## config.mk

```make
export PLATFORM = asap7
export DESIGN_NAME = nn_load_sequencer
export DESIGN_NICKNAME = d
export VERILOG_FILES = /design/src/rtl/nn_pkg.sv /design/src/rtl/nn_wrap_counter.sv /design/src/rtl/nn_load_sequencer.sv
export SDC_FILE = /design/constraint.sdc
export NUM_CORES = 1
export LEC_CHECK = 0
export BUFFER_PORTS_ARGS = -buffer_cell BUFx4_ASAP7_75t_R
export CORE_MARGIN = 1
export CORE_UTILIZATION = 49
export CORNER = TC
export CTS_BUF_LIST = BUFx16f_ASAP7_75t_R
export DETAILED_ROUTE_END_ITERATION = 6
export GPL_TIMING_DRIVEN = 1
export HOLD_SLACK_MARGIN = 8.0
export PLACE_DENSITY = 0.83
export SLEW_MARGIN = 15
export SYNTH_ARGS = -nofsm -noshare
export SYNTH_HDL_FRONTEND = slang
export SYNTH_SLANG_ARGS = --single-unit
export TNS_END_PERCENT = 5
```

## constraint.sdc

```tcl
# times in ps, capacitances in fF
create_clock -name clk -period 250 [get_ports clk]
set_input_delay 62.5 -clock clk [delete_from_list [all_inputs] [get_ports clk]]
set_output_delay 62.5 -clock clk [all_outputs]
set_load 1 [all_outputs]
```

## src/rtl/nn_pkg.sv

```systemverilog
// rtl/nn_pkg.sv - shared state encoding and parameter-layout constants for the perceptron loader
package nn_pkg;

  typedef enum logic [2:0] {
    ST_IDLE     = 3'd0,
    ST_LOAD_PRM = 3'd1,
    ST_LOAD_INP = 3'd2,
    ST_EVAL     = 3'd3,
    ST_DONE     = 3'd4
  } state_t;

  localparam int N_NEURONS_DEF  = 4;
  localparam int N_INPUTS_DEF   = 4;
  localparam int PRM_PER_NEURON = N_INPUTS_DEF + 2;
  localparam int N_PRM_BYTES    = N_NEURONS_DEF * PRM_PER_NEURON;
  localparam int SLOT_BIAS      = 4;
  localparam int SLOT_TH        = 5;

  // Parameter bytes stream neuron-major, so the linear byte count is the address.
  function automatic int prm_addr_of(input int neuron, input int slot);
    return neuron * PRM_PER_NEURON + slot;
  endfunction

endpackage

```

## src/rtl/nn_wrap_counter.sv

```systemverilog
// rtl/nn_wrap_counter.sv - up-counter 0..MAX with clear and a wrap flag on the terminal increment
module nn_wrap_counter #(
  parameter int W   = 5,
  parameter int MAX = 23
) (
  input  logic         clk,
  input  logic         reset,
  input  logic         clr,
  input  logic         inc,
  output logic [W-1:0] count,
  output logic         wrap
);

  localparam logic [W-1:0] MAX_V = W'(MAX);

  assign wrap = inc & (count == MAX_V);

  always_ff @(posedge clk) begin
    if (reset || clr) begin
      count <= '0;
    end else if (inc) begin
      count <= wrap ? '0 : count + 1'b1;
    end
  end

endmodule

```

## src/rtl/nn_load_sequencer.sv

```systemverilog
// rtl/nn_load_sequencer.sv - byte-stream parameter/input loader and evaluate strobe for the 4x4 perceptron
module nn_load_sequencer
  import nn_pkg::*;
#(
  parameter int N_NEURONS   = N_NEURONS_DEF,
  parameter int N_INPUTS    = N_INPUTS_DEF,
  parameter int DATA_W      = 8,
  parameter int EVAL_CYCLES = 2
) (
  input  logic              clk,
  input  logic              reset,
  input  logic              start,
  input  logic              skip_params,
  input  logic              abort,
  input  logic              in_valid,
  input  logic [DATA_W-1:0] in_data,
  output logic              in_ready,
  output logic              prm_we,
  output logic [4:0]        prm_addr,
  output logic [DATA_W-1:0] prm_data,
  output logic              inp_we,
  output logic [1:0]        inp_idx,
  output logic [DATA_W-1:0] inp_data,
  output logic              out_capture,
  output logic              busy,
  output logic              done,
  output logic [2:0]        phase
);

  localparam int N_PRM  = N_NEURONS * (N_INPUTS + 2);
  localparam int WAIT_W = $clog2(EVAL_CYCLES + 1);

  state_t            state;
  logic [WAIT_W-1:0] wait_cnt;
  logic [4:0]        prm_cnt;
  logic [1:0]        inp_cnt;
  logic              prm_wrap, inp_wrap;
  logic              accept, abort_hit, prm_inc, inp_inc;

  assign accept    = in_valid & in_ready;
  assign abort_hit = abort & (state != ST_IDLE);
  assign prm_inc   = accept & (state == ST_LOAD_PRM) & ~abort;
  assign inp_inc   = accept & (state == ST_LOAD_INP) & ~abort;
  assign phase     = state;

  nn_wrap_counter #(.W(5), .MAX(N_PRM - 1)) u_prm_cnt (
    .clk(clk), .reset(reset), .clr(abort_hit), .inc(prm_inc),
    .count(prm_cnt), .wrap(prm_wrap)
  );

  nn_wrap_counter #(.W(2), .MAX(N_INPUTS - 1)) u_inp_cnt (
    .clk(clk), .reset(reset), .clr(abort_hit), .inc(inp_inc),
    .count(inp_cnt), .wrap(inp_wrap)
  );

  always_ff @(posedge clk) begin
    if (reset) begin
      state       <= ST_IDLE;
      wait_cnt    <= '0;
      in_ready    <= 1'b0;
      prm_we      <= 1'b0;
      prm_addr    <= '0;
      prm_data    <= '0;
      inp_we      <= 1'b0;
      inp_idx     <= '0;
      inp_data    <= '0;
      out_capture <= 1'b0;
      busy        <= 1'b0;
      done        <= 1'b0;
    end else begin
      prm_we      <= 1'b0;
      inp_we      <= 1'b0;
      out_capture <= 1'b0;
      done        <= 1'b0;
      // Abort drops any strobe that this edge would otherwise launch.
      if (abort_hit) begin
        state    <= ST_IDLE;
        wait_cnt <= '0;
        in_ready <= 1'b0;
        busy     <= 1'b0;
      end else begin
        case (state)
          ST_IDLE: begin
            if (start) begin
              state    <= skip_params ? ST_LOAD_INP : ST_LOAD_PRM;
              in_ready <= 1'b1;
              busy     <= 1'b1;
            end
          end
          ST_LOAD_PRM: begin
            if (accept) begin
              prm_we   <= 1'b1;
              prm_addr <= prm_cnt;
              prm_data <= in_data;
              if (prm_wrap) state <= ST_LOAD_INP;
            end
          end
          ST_LOAD_INP: begin
            if (accept) begin
              inp_we   <= 1'b1;
              inp_idx  <= inp_cnt;
              inp_data <= in_data;
              if (inp_wrap) begin
                state    <= ST_EVAL;
                in_ready <= 1'b0;
                wait_cnt <= WAIT_W'(EVAL_CYCLES - 1);
              end
            end
          end
          ST_EVAL: begin
            if (wait_cnt == '0) begin
              out_capture <= 1'b1;
              state       <= ST_DONE;
            end else begin
              wait_cnt <= wait_cnt - 1'b1;
            end
          end
          ST_DONE: begin
            done  <= 1'b1;
            busy  <= 1'b0;
            state <= ST_IDLE;
          end
          default: begin
            state    <= ST_IDLE;
            in_ready <= 1'b0;
            busy     <= 1'b0;
          end
        endcase
      end
    end
  end

endmodule

```

## asap7_excerpts/config.mk

```make
# Some lines of asap7/config.mk
# A value set with ?= is a default, which the design's own settings replace.
export DONT_USE_CELLS          = *x1p*_ASAP7* *xp*_ASAP7*
export DONT_USE_CELLS          += SDF* ICG*
export PLACE_DENSITY ?= 0.60
export MIN_ROUTING_LAYER       ?= M2
export MIN_CLK_ROUTING_LAYER   ?= M4
export MAX_ROUTING_LAYER       ?= M7
```

## asap7_excerpts/tech.lef

```lef
# Some lines of asap7/lef/asap7_tech_1x_201209.lef
LAYER M1
  TYPE ROUTING ;
  DIRECTION VERTICAL ;
  PITCH 0.036 ;
  WIDTH 0.018 ;
END M1
LAYER M2
  TYPE ROUTING ;
  DIRECTION HORIZONTAL ;
  WIDTH 0.018 ;
  PITCH 0.045 0.036 ;
END M2
LAYER M3
  TYPE ROUTING ;
  DIRECTION VERTICAL ;
  PITCH 0.036 ;
  WIDTH 0.018 ;
END M3
LAYER M4
  TYPE ROUTING ;
  DIRECTION HORIZONTAL ;
  PITCH 0.048 ;
  WIDTH 0.024 ;
END M4
LAYER M5
  TYPE ROUTING ;
  DIRECTION VERTICAL ;
  PITCH 0.048 ;
  WIDTH 0.024 ;
END M5
LAYER M6
  TYPE ROUTING ;
  DIRECTION HORIZONTAL ;
  PITCH 0.064 ;
  WIDTH 0.032 ;
END M6
LAYER M7
  TYPE ROUTING ;
  DIRECTION VERTICAL ;
  PITCH 0.064 ;
  WIDTH 0.032 ;
  TYPE ROUTING ;
  DIRECTION VERTICAL ;
END M7
# Some lines of asap7/lef/asap7sc7p5t_28_R_1x_220121a.lef
SITE asap7sc7p5t
  CLASS CORE ;
  SIZE 0.054 BY 0.270 ;
END asap7sc7p5t
```

## asap7_excerpts/setRC.tcl

```tcl
# Some lines of asap7/setRC.tcl
# Resistance in kohm and capacitance in fF, per um of wire. Final timing uses extracted values instead.
set_layer_rc -layer M2 -resistance 4.62311E-02 -capacitance 1.84542E-01
set_layer_rc -layer M3 -resistance 3.63251E-02 -capacitance 1.53955E-01
set_layer_rc -layer M4 -resistance 2.03083E-02 -capacitance 1.89434E-01
set_layer_rc -layer M5 -resistance 1.93005E-02 -capacitance 1.71593E-01
set_layer_rc -layer M6 -resistance 1.18619E-02 -capacitance 1.76146E-01
set_layer_rc -layer M7 -resistance 1.25311E-02 -capacitance 1.47030E-01
set_wire_rc -signal -resistance 3.23151E-02 -capacitance 1.73323E-01
set_wire_rc -clock -resistance 5.13971E-02 -capacitance 1.44549E-01
```

## asap7_excerpts/cells.lib

```liberty
/* Excerpt of the cell library that the flow read, with its values unchanged. It holds, for a
   selection of cell families, the type with the most instances after synthesis of the first run. It
   also covers part of the worst setup path after layout of the first run. Delay tables are given
   for some arcs of that path, cut to the rows and columns near its slews and loads. Where several
   tables fit an arc's edges, the slowest sets its delay; tables that set no delay on this path are
   left out. Further tables are examples, with their first few index points only. All files have the
   units and conditions of the first. Everything else is left out. */
/* asap7/lib/NLDM/asap7sc7p5t_AO_RVT_TT_nldm_211120.lib.gz */
library (asap7sc7p5t_AO_RVT_TT_nldm_211120) {
  delay_model : table_lookup;
  capacitive_load_unit (1,ff);
  leakage_power_unit : "1pW";
  time_unit : "1ps";
  voltage_unit : "1V";
  nom_temperature : 25;
  nom_voltage : 0.7;
  operating_conditions (PVT_0P7V_25C) {
    process : 1;
    temperature : 25;
    voltage : 0.7;
  }
  cell (AO21x1_ASAP7_75t_R) {
    area : 0.08748;
    leakage_power () {
      value : 121.333;
    }
    pin (Y) {
      direction : output;
      function : "(A1 * A2) + (B)";
      max_capacitance : 46.08;
    }
    pin (A1) {
      direction : input;
      capacitance : 0.556025;
    }
    pin (A2) {
      direction : input;
      capacitance : 0.57002;
    }
    pin (B) {
      direction : input;
      capacitance : 0.570737;
    }
  }
}
/* asap7/lib/NLDM/asap7sc7p5t_INVBUF_RVT_TT_nldm_220122.lib.gz */
library (asap7sc7p5t_INVBUF_RVT_TT_nldm_211120) {
  lu_table_template (delay_template_7x7_x1) {
    variable_1 : input_net_transition;
    variable_2 : total_output_net_capacitance;
  }
  cell (BUFx12f_ASAP7_75t_R) {
    area : 0.26244;
    pin (Y) {
      direction : output;
      function : "A";
      max_capacitance : 368.64;
      timing () {
        related_pin : "A";
        timing_sense : positive_unate;
        timing_type : combinational;
        cell_fall (delay_template_7x7_x1) {
          index_1 ("10, 20");
          index_2 ("11.52, 23.04, 46.08");
          values ( \
            "20.4883, 24.4453, 31.4325", \
            "23.9807, 27.9103, 34.9016" \
          );
        }
      }
    }
    pin (A) {
      direction : input;
      capacitance : 2.34288;
    }
  }
  cell (INVx1_ASAP7_75t_R) {
    area : 0.04374;
    leakage_power () {
      value : 51.1588;
    }
    pin (Y) {
      direction : output;
      function : "!A";
      max_capacitance : 46.08;
    }
    pin (A) {
      direction : input;
      capacitance : 0.619928;
    }
  }
  cell (INVx3_ASAP7_75t_R) {
    area : 0.0729;
    pin (Y) {
      direction : output;
      function : "!A";
      max_capacitance : 92.16;
      timing () {
        related_pin : "A";
        timing_sense : negative_unate;
        timing_type : combinational;
        cell_fall (delay_template_7x7_x1) {
          index_1 ("10, 20, 40");
          index_2 ("1.44, 2.88");
          values ( \
            "6.43062, 8.34563", \
            "8.38607, 10.9878", \
            "10.9016, 14.5221" \
          );
        }
      }
    }
    pin (A) {
      direction : input;
      capacitance : 1.76686;
    }
  }
}
/* asap7/lib/NLDM/asap7sc7p5t_OA_RVT_TT_nldm_211120.lib.gz */
library (asap7sc7p5t_OA_RVT_TT_nldm_211120) {
  lu_table_template (delay_template_7x7_x1) {
    variable_1 : input_net_transition;
    variable_2 : total_output_net_capacitance;
  }
  cell (OA211x2_ASAP7_75t_R) {
    area : 0.11664;
    leakage_power () {
      value : 158.446;
    }
    pin (Y) {
      direction : output;
      function : "(A1 * B * C) + (A2 * B * C)";
      max_capacitance : 92.16;
      timing () {
        related_pin : "B";
        timing_sense : positive_unate;
        timing_type : combinational;
        when : "(A1 * !A2 * C)";
        cell_rise (delay_template_7x7_x1) {
          index_1 ("10, 20, 40");
          index_2 ("1.44, 2.88, 5.76");
          values ( \
            "28.1596, 32.3016, 39.224", \
            "30.5514, 34.6914, 41.607", \
            "35.2752, 39.3389, 46.2939" \
          );
        }
      }
    }
    pin (A1) {
      direction : input;
      capacitance : 0.488092;
    }
    pin (A2) {
      direction : input;
      capacitance : 0.516908;
    }
    pin (B) {
      direction : input;
      capacitance : 0.393812;
    }
    pin (C) {
      direction : input;
      capacitance : 0.404454;
    }
  }
}
/* asap7/lib/NLDM/asap7sc7p5t_SEQ_RVT_TT_nldm_220123.lib */
library (asap7sc7p5t_SEQ_RVT_TT_nldm_220123) {
  lu_table_template (delay_template_7x7) {
    variable_1 : input_net_transition;
    variable_2 : total_output_net_capacitance;
  }
  power_lut_template (passive_power_template_7x1) {
    variable_1 : input_transition_time;
  }
  cell (DFFHQNx1_ASAP7_75t_R) {
    area : 0.2916;
    leakage_power () {
      value : 229.737;
    }
    pin (QN) {
      direction : output;
      function : "IQN";
      max_capacitance : 46.08;
      timing () {
        related_pin : "CLK";
        timing_sense : non_unate;
        timing_type : rising_edge;
        cell_rise (delay_template_7x7) {
          index_1 ("10, 20");
          index_2 ("0.72, 1.44, 2.88, 5.76");
          values ( \
            "48.6113, 53.4897, 61.4278, 74.7336", \
            "51.8696, 56.7494, 64.6866, 77.9935" \
          );
        }
      }
    }
    pin (CLK) {
      direction : input;
      capacitance : 0.474736;
      internal_power () {
        when : "(!D * !QN)";
        fall_power (passive_power_template_7x1) {
          index_1 ("5, 10");
          values ( \
            "0.573837, 0.570405" \
          );
        }
      }
    }
    pin (D) {
      direction : input;
      capacitance : 0.558822;
    }
    ff (IQN,IQNN) {
      clocked_on : "CLK";
      next_state : "!D";
    }
  }
}
/* asap7/lib/NLDM/asap7sc7p5t_SIMPLE_RVT_TT_nldm_211120.lib.gz */
library (asap7sc7p5t_SIMPLE_RVT_TT_nldm_211120) {
  lu_table_template (delay_template_7x7_x1) {
    variable_1 : input_net_transition;
    variable_2 : total_output_net_capacitance;
  }
  cell (NAND2x1_ASAP7_75t_R) {
    area : 0.08748;
    leakage_power () {
      value : 91.2355;
    }
    pin (Y) {
      direction : output;
      function : "(!A) + (!B)";
      max_capacitance : 46.08;
      timing () {
        related_pin : "B";
        timing_sense : negative_unate;
        timing_type : combinational;
        cell_rise (delay_template_7x7_x1) {
          index_1 ("20, 40");
          index_2 ("0.72, 1.44");
          values ( \
            "13.3084, 16.7799", \
            "17.7759, 22.5123" \
          );
        }
      }
    }
    pin (A) {
      direction : input;
      capacitance : 0.990183;
    }
    pin (B) {
      direction : input;
      capacitance : 0.990331;
    }
  }
  cell (OR3x2_ASAP7_75t_R) {
    area : 0.10206;
    pin (Y) {
      direction : output;
      function : "(A) + (B) + (C)";
      max_capacitance : 92.16;
      timing () {
        related_pin : "B";
        timing_sense : positive_unate;
        timing_type : combinational;
        cell_fall (delay_template_7x7_x1) {
          index_1 ("20, 40");
          index_2 ("1.44, 2.88, 5.76");
          values ( \
            "37.7936, 41.9452, 48.5763", \
            "42.6835, 46.7935, 53.415" \
          );
        }
      }
    }
    pin (A) {
      direction : input;
      capacitance : 0.59146;
    }
    pin (B) {
      direction : input;
      capacitance : 0.551112;
    }
    pin (C) {
      direction : input;
      capacitance : 0.58047;
    }
  }
  cell (OR4x1_ASAP7_75t_R) {
    area : 0.10206;
    pin (Y) {
      direction : output;
      function : "(A) + (B) + (C) + (D)";
      max_capacitance : 46.08;
      timing () {
        related_pin : "D";
        timing_sense : positive_unate;
        timing_type : combinational;
        cell_fall (delay_template_7x7_x1) {
          index_1 ("10, 20, 40");
          index_2 ("0.72, 1.44, 2.88");
          values ( \
            "37.6846, 41.7428, 48.3407", \
            "39.549, 43.6281, 50.2253", \
            "42.9612, 47.0284, 53.5922" \
          );
        }
      }
    }
    pin (A) {
      direction : input;
      capacitance : 0.596175;
    }
    pin (B) {
      direction : input;
      capacitance : 0.551855;
    }
    pin (C) {
      direction : input;
      capacitance : 0.547777;
    }
    pin (D) {
      direction : input;
      capacitance : 0.567232;
    }
  }
}
```

; ---- Use of the excerpt's cells after synthesis of the first run
[synth_cells_by_type]
columns = cell_type, n, total_area_um2
row1 = DFFHQNx1, 41, 11.956
row2 = INVx1, 41, 1.793
row3 = OA211x2, 26, 3.033
row4 = NAND2x1, 17, 1.487
row5 = AO21x1, 16, 1.400
row6 = OR4x1, 2, 0.204
row7 = OR3x2, 1, 0.102
row8 = INVx3, 1, 0.073
row9 = types not in the excerpt (22), 64, 6.401
row10 = total, 209, 26.448

; ---- Slew, load and delay along the final worst setup path of the first run
; With extracted wires. A load is pins plus wire; the timer also models wire resistance, so a delay can differ from the table's value at that load.
[layout_path_start]
path_type = reg-to-reg
launch_clock_arrival_ps = 40.3
[layout_path_arcs]
columns = cell_type, pins, edge_in_out, input_wire_delay_ps, input_slew_ps, load_fF, arc_delay_ps, out_arrival_ps
row1 = DFFHQNx1, CLK to QN, rise to rise, 0.0, 11.0, 2.82, 61.2, 101.5
row2 = INVx3, A to Y, rise to fall, 0.4, 37.0, 1.60, 10.9, 112.7
row3 = OR4x1, D to Y, fall to fall, 0.1, 11.8, 2.72, 47.8, 160.6
row4 = OR3x2, B to Y, fall to fall, 0.2, 28.5, 2.40, 42.5, 203.4
row5 = BUFx12f, A to Y, fall to fall, 0.2, 18.4, 19.27, 23.4, 226.9
row6 = NAND2x1, B to Y, fall to rise, 6.3, 27.4, 0.69, 14.8, 248.0
row7 = OA211x2, B to Y, rise to rise, 0.1, 17.8, 0.62, 27.7, 275.8
[layout_path_end]
arrival_ps = 275.8
t_required_ps = 276.6
slack_ps = 0.8

==> reports/qor.csv, run 1 <==
metric;value;unit
status;finished clean;
ir_drop;5330;uV
grt_use_total;7.05;%
ys.flop_type;DFFHQNx1;
arrival;276;ps
ios;46;
numCtsBuffers;5;
die_area;87.3;um2
fin_crit;249;ps
grt_max_degree;24;
dp.cells;315;
vias;1991;
routabilityCongestion;0.513;
syn_area_per_cell;0.127;um2
cap_viol_max_count;0;
routed-wl-m4;41;um
ys_seq_area_share;45.2;%
ys_warn_count;1;
power.total;0.497;mW
dp_hpwl;379;um
synth_nets;223;
drt_iter0_drc;40;
fmax;4.01;GHz
synth_top_area_cell;DFFHQNx1;
startpoint_type;flop;
cts.sinks;41;
synth_common_cells;41 x DFFHQNx1, 41 x INVx1, 26 x OA211x2;
synth_cell_type_count;30;
start_util;51.7;%
dp_slack;-27.6;ps
grt_pass1_wl;813;um
hold_slack;64.0;ps
power.density;14100;nW/um2
end_kind;flop;
hp-class;input port to flop;
synth-seq-cells;41;
routed_wl;497;um
diodes;0;
clockBufferDepth;2;
cp_max_fo;22;
crit_type;flop to flop;
synth-async-reset-ratio;0;%
core;51.2;um2
grt_overflow;0;
die_x;9.35;um
grt_pass1_vias;1880;
netlist_area;26.4;um2
clkSlewWorstSetupHoldPaths;11;ps
fin_skew;3.00;ps
cts_tree;done;
clk_latency;40;ps
wl_m3;243;um
slew_viol_final;0;
fin_ws;0.753;ps
final_cell_count_no_fill;322;
synth_top_area_share;45.2;%
ys_top_cells_by_area;DFFHQNx1 45%, OA211x2 11%, INVx1 6.8%;
rsz0062_at_grt;true;
max_slew_margin;82.7;%
nets;284;
die_y;9.35;um
p_leak;39.8;nW
drt-pass1-iter-count;2;
drc;0;
portBuffers;45;
cp.required;277;ps
hold_buffers;0;
area_growth;33.6;%
finalSetupViolations;0;
viasPerCell;6.18;
rows;26;
layout-drive-gt1-share;45.9;%
wl_per_cell;1.54;um
tightest_slew;55.4;ps
drtAntennaViolNets;0;
hold_viol;0;
period_share;99.7;%
syn_inst;209;
wl_m2;198;um
fin_tns_setup;0;ps
cts_max_level;2;
cts_root_buf;BUFx16f;
## where the power goes
group	internal [mW]	switching (mW)
sequential	0.206	0.00428
combinational	0.0378	0.0324
clock	0.141	0.0762
## through the flow
step / cell area, um2 / utilization (%)
finish: 35.3 / 69.0
global route: 35.3 / 69.0
CTS: 35.2 / 68.8
detailed placement: 33.5 / 65.4
global placement: 33.5 / 65.4
floorplan: 26.4 / -
## worst max-delay path, stage by stage (launching register included)
cell	delay, ps
DFFHQNx1	61
INVx3	11
OR4x1	48
OR3x2	43
BUFx12f	23
NAND2x1	15
OA211x2	28
## final timing paths
check	startpoint	endpoint	slack (ps)	depth (start not counted)
setup / recovery	phase[2]	inp_data[4]	0.8	6
hold / removal	in_data[5]	inp_data[5]	64	2
setup reg to reg	phase[2]	inp_data[4]	0.8	6
hold reg to reg	u_inp_cnt.count[0]	u_inp_cnt.count[0]	73	2
## repair_timing
item,4_1_cts,5_1_grt
setup buffers,0,0
gates resized for setup,0,1
setup endpoints to repair,0,2
## area by class of cell
cell class,count,area (um2)
Clock buffer,5,1.60
Clock inverter,2,0.131
Fill cell,264,15.8
Inverter,44,1.98
Multi-Input combinational cell,111,11.3
Sequential cell,41,12.0
Tap cell,52,1.52
Timing Repair Buffer,67,6.81
## placed cells by master (no fill, tap or decap), drive strengths merged
master and count:
AND4 4, OR3 1, AND5 3, NOR2 4, BUF 72, OAI21 3
OA21 7, OR2 1, AO32 2, AOI211 1, AO21 16, OA211 26
OR4 3, NAND2 17, XNOR2 1, AND2 7, AOI21 1, DFFHQN 41
INV 46, AND3 10, OR5 4
## state kept, by name, summed over array words and instances (netlist names), 2 cells and up
| register | cells |
|---|---|
| wait_cnt | 2 |
| u_inp_cnt.count | 2 |
| prm_addr | 5 |
| u_prm_cnt.count | 5 |
| prm_data | 8 |
| phase | 3 |
| inp_idx | 2 |
| inp_data | 8 |
## metal layers
metal | global-route usage, % | vias to the layer above | share of wire (%)
M4 | 2.91 | 17 | 8.2
M3 | 14.2 | 106 | 49
M6 | 0 | 0 | 0
M7 | 0 | - | 0
M5 | 1.86 | 0 | 2.8
M1 | - | 823 | -
M2 | 15.2 | 1045 | 40
## cell families after synthesis
family / after synthesis / synth area share [%]
flip-flops: 41 / 45.2
AO/OA/AOI/OAI: 56 / 22.8
XOR/XNOR: 1 / 0.606
buffers and inverters: 57 / 12.0
AND/OR/NAND/NOR: 54 / 19.5
Power figures use the tool's default switching activity.
==> run 2: changes to the inputs <==
--- a/config.mk
+++ b/config.mk
@@ -14,6 +14,7 @@
 export GPL_TIMING_DRIVEN = 1
 export HOLD_SLACK_MARGIN = 8.0
 export PLACE_DENSITY = 0.83
+export REMOVE_ABC_BUFFERS = 1
 export SLEW_MARGIN = 15
 export SYNTH_ARGS = -nofsm -noshare
 export SYNTH_HDL_FRONTEND = slang
==> run 2 against run 1 <==
Largest cell class unchanged; combinational power barely moved; die area did not move; highest routed layer unchanged; fmax rose by 1.0%; non-clock buffer count did not move; flip-flop and latch count did not move.
==> reports/qor.csv, run 2 (synthesized netlist as in run 1, its figures left out) <==
metric;value;unit
ios;46;
rows;26;
p_leak;40.4;nW
grt_overflow;0;
max_slew_margin;82.7;%
drc;0;
dp_hpwl;382;um
status;finished clean;
core;51.2;um2
drt-pass1-iter-count;4;
fin_crit;247;ps
cts_tree;done;
grt_pass1_vias;1849;
fin_tns_setup;0;ps
cp.required;278;ps
numCtsBuffers;5;
grt.busiest_layer;M2;
die_area;87.3;um2
area_growth;35.2;%
period_share;98.7;%
cts_root_buf;BUFx16f;
dp_slack;-27.6;ps
cts.sinks;41;
cp_max_fo;12;
drtAntennaViolNets;0;
portBuffers;45;
startpoint_type;flop;
routabilityCongestion;0.510;
crit_type;flop to flop;
layout-drive-gt1-share;46.1;%
vias;2030;
grt_pass1_wl;830;um
grt_use_total;7.39;%
hold_slack;63.6;ps
routed_wl;501;um
arrival;274;ps
use_m3;13.5;%
end_kind;flop;
start_util;51.7;%
final_cell_count_no_fill;323;
tightest_slew;55.3;ps
fin_ws;3.25;ps
fin_skew;2.60;ps
hold_buffers;0;
postLayoutCoreUtil;69.9;%
layout_common_cells;45 x BUFx4, 41 x INVx1, 41 x DFFHQNx1;
fmax;4.05;GHz
use_m2;17.4;%
drt_iter0_drc;37;
viasPerCell;6.28;
grt_max_degree;24;
diodes;0;
nets;284;
cap_viol_max_count;0;
clockBufferDepth;2;
clk_latency;40;ps
clkSlewWorstSetupHoldPaths;12;ps
groute.layer.m4.usage;3.14;%
slew_viol_final;0;
cts_max_level;2;
die_y;9.35;um
wl_per_cell;1.55;um
final_common_cell;BUFx4;
hold_viol;0;
ir_drop;4710;uV
finalSetupViolations;0;
dp.cells;314;
rsz0062_at_grt;true;
hp-class;input port to flop;
die_x;9.35;um
power.density;15000;nW/um2
largestRegisters;inp_data: 8 flops, prm_data: 8 flops;
run 2: changes by cell type in the layout (fill, tap and decap cells not counted):
| cell | before | now |
|---|---|---|
| BUFx16f | 5 | 6 |
| INVx2 | 3 | 2 |
| BUFx6f | 2 | 6 |
| INVx5 | 0 | 1 |
| BUFx12f | 1 | 0 |
| BUFx3 | 19 | 16 |
run 2: stage by stage:
step	instance area [um2]	power [mW]
6_report	35.8	0.536
3_5_place_dp	33.5	0.285
2_1_floorplan	25.3	0.255
5_1_grt	35.8	0.547
4_1_cts	35.6	0.537
3_3_place_gp	33.5	0.284
run 2: path summary, 6_finish.rpt:
kind              cells after the start     endpoint       start  slack [ps]
hold / removal                        2  inp_data[3]  in_data[3]          64
hold reg to reg                       1       inp_we    phase[0]          72
setup / recovery                      6  inp_data[7]    phase[2]           3
setup reg to reg                      6  inp_data[7]    phase[2]           3
run 2: timing repair:
action	in CTS	in global routing
endpoints found under the setup margin	0	14
gates resized for setup	0	2
setup buffers	0	1
run 2: worst max-delay path: stages (launching register included):
cell      delay [ps]
DFFHQNx1          63
INVx3             11
OR4x1             49
OR3x2             43
BUFx6f            25
NAND2x1           13
OA211x2           28
run 2: report_power, final:
group	internal, mW	switching (mW)
registers	0.206	0.00489
clock network	0.169	0.0855
logic	0.0381	0.0318
run 2: per-layer routing:
metal  vias to the layer above  wire length (um)
M7                           -                 0
M2                        1063               209
M6                           0                 0
M5                           0                15
M4                          23                50
M3                         120               226
M1                         824                 -
run 2: cell type report:
class	instances	area [um2]
repair buffers	67	6.87
clock buffers	6	1.92
clock inverters	2	0.175
flip-flops and latches	41	12.0
fillers	257	15.4
well taps	52	1.52
inverters	44	1.98
multi-input cells	111	11.3
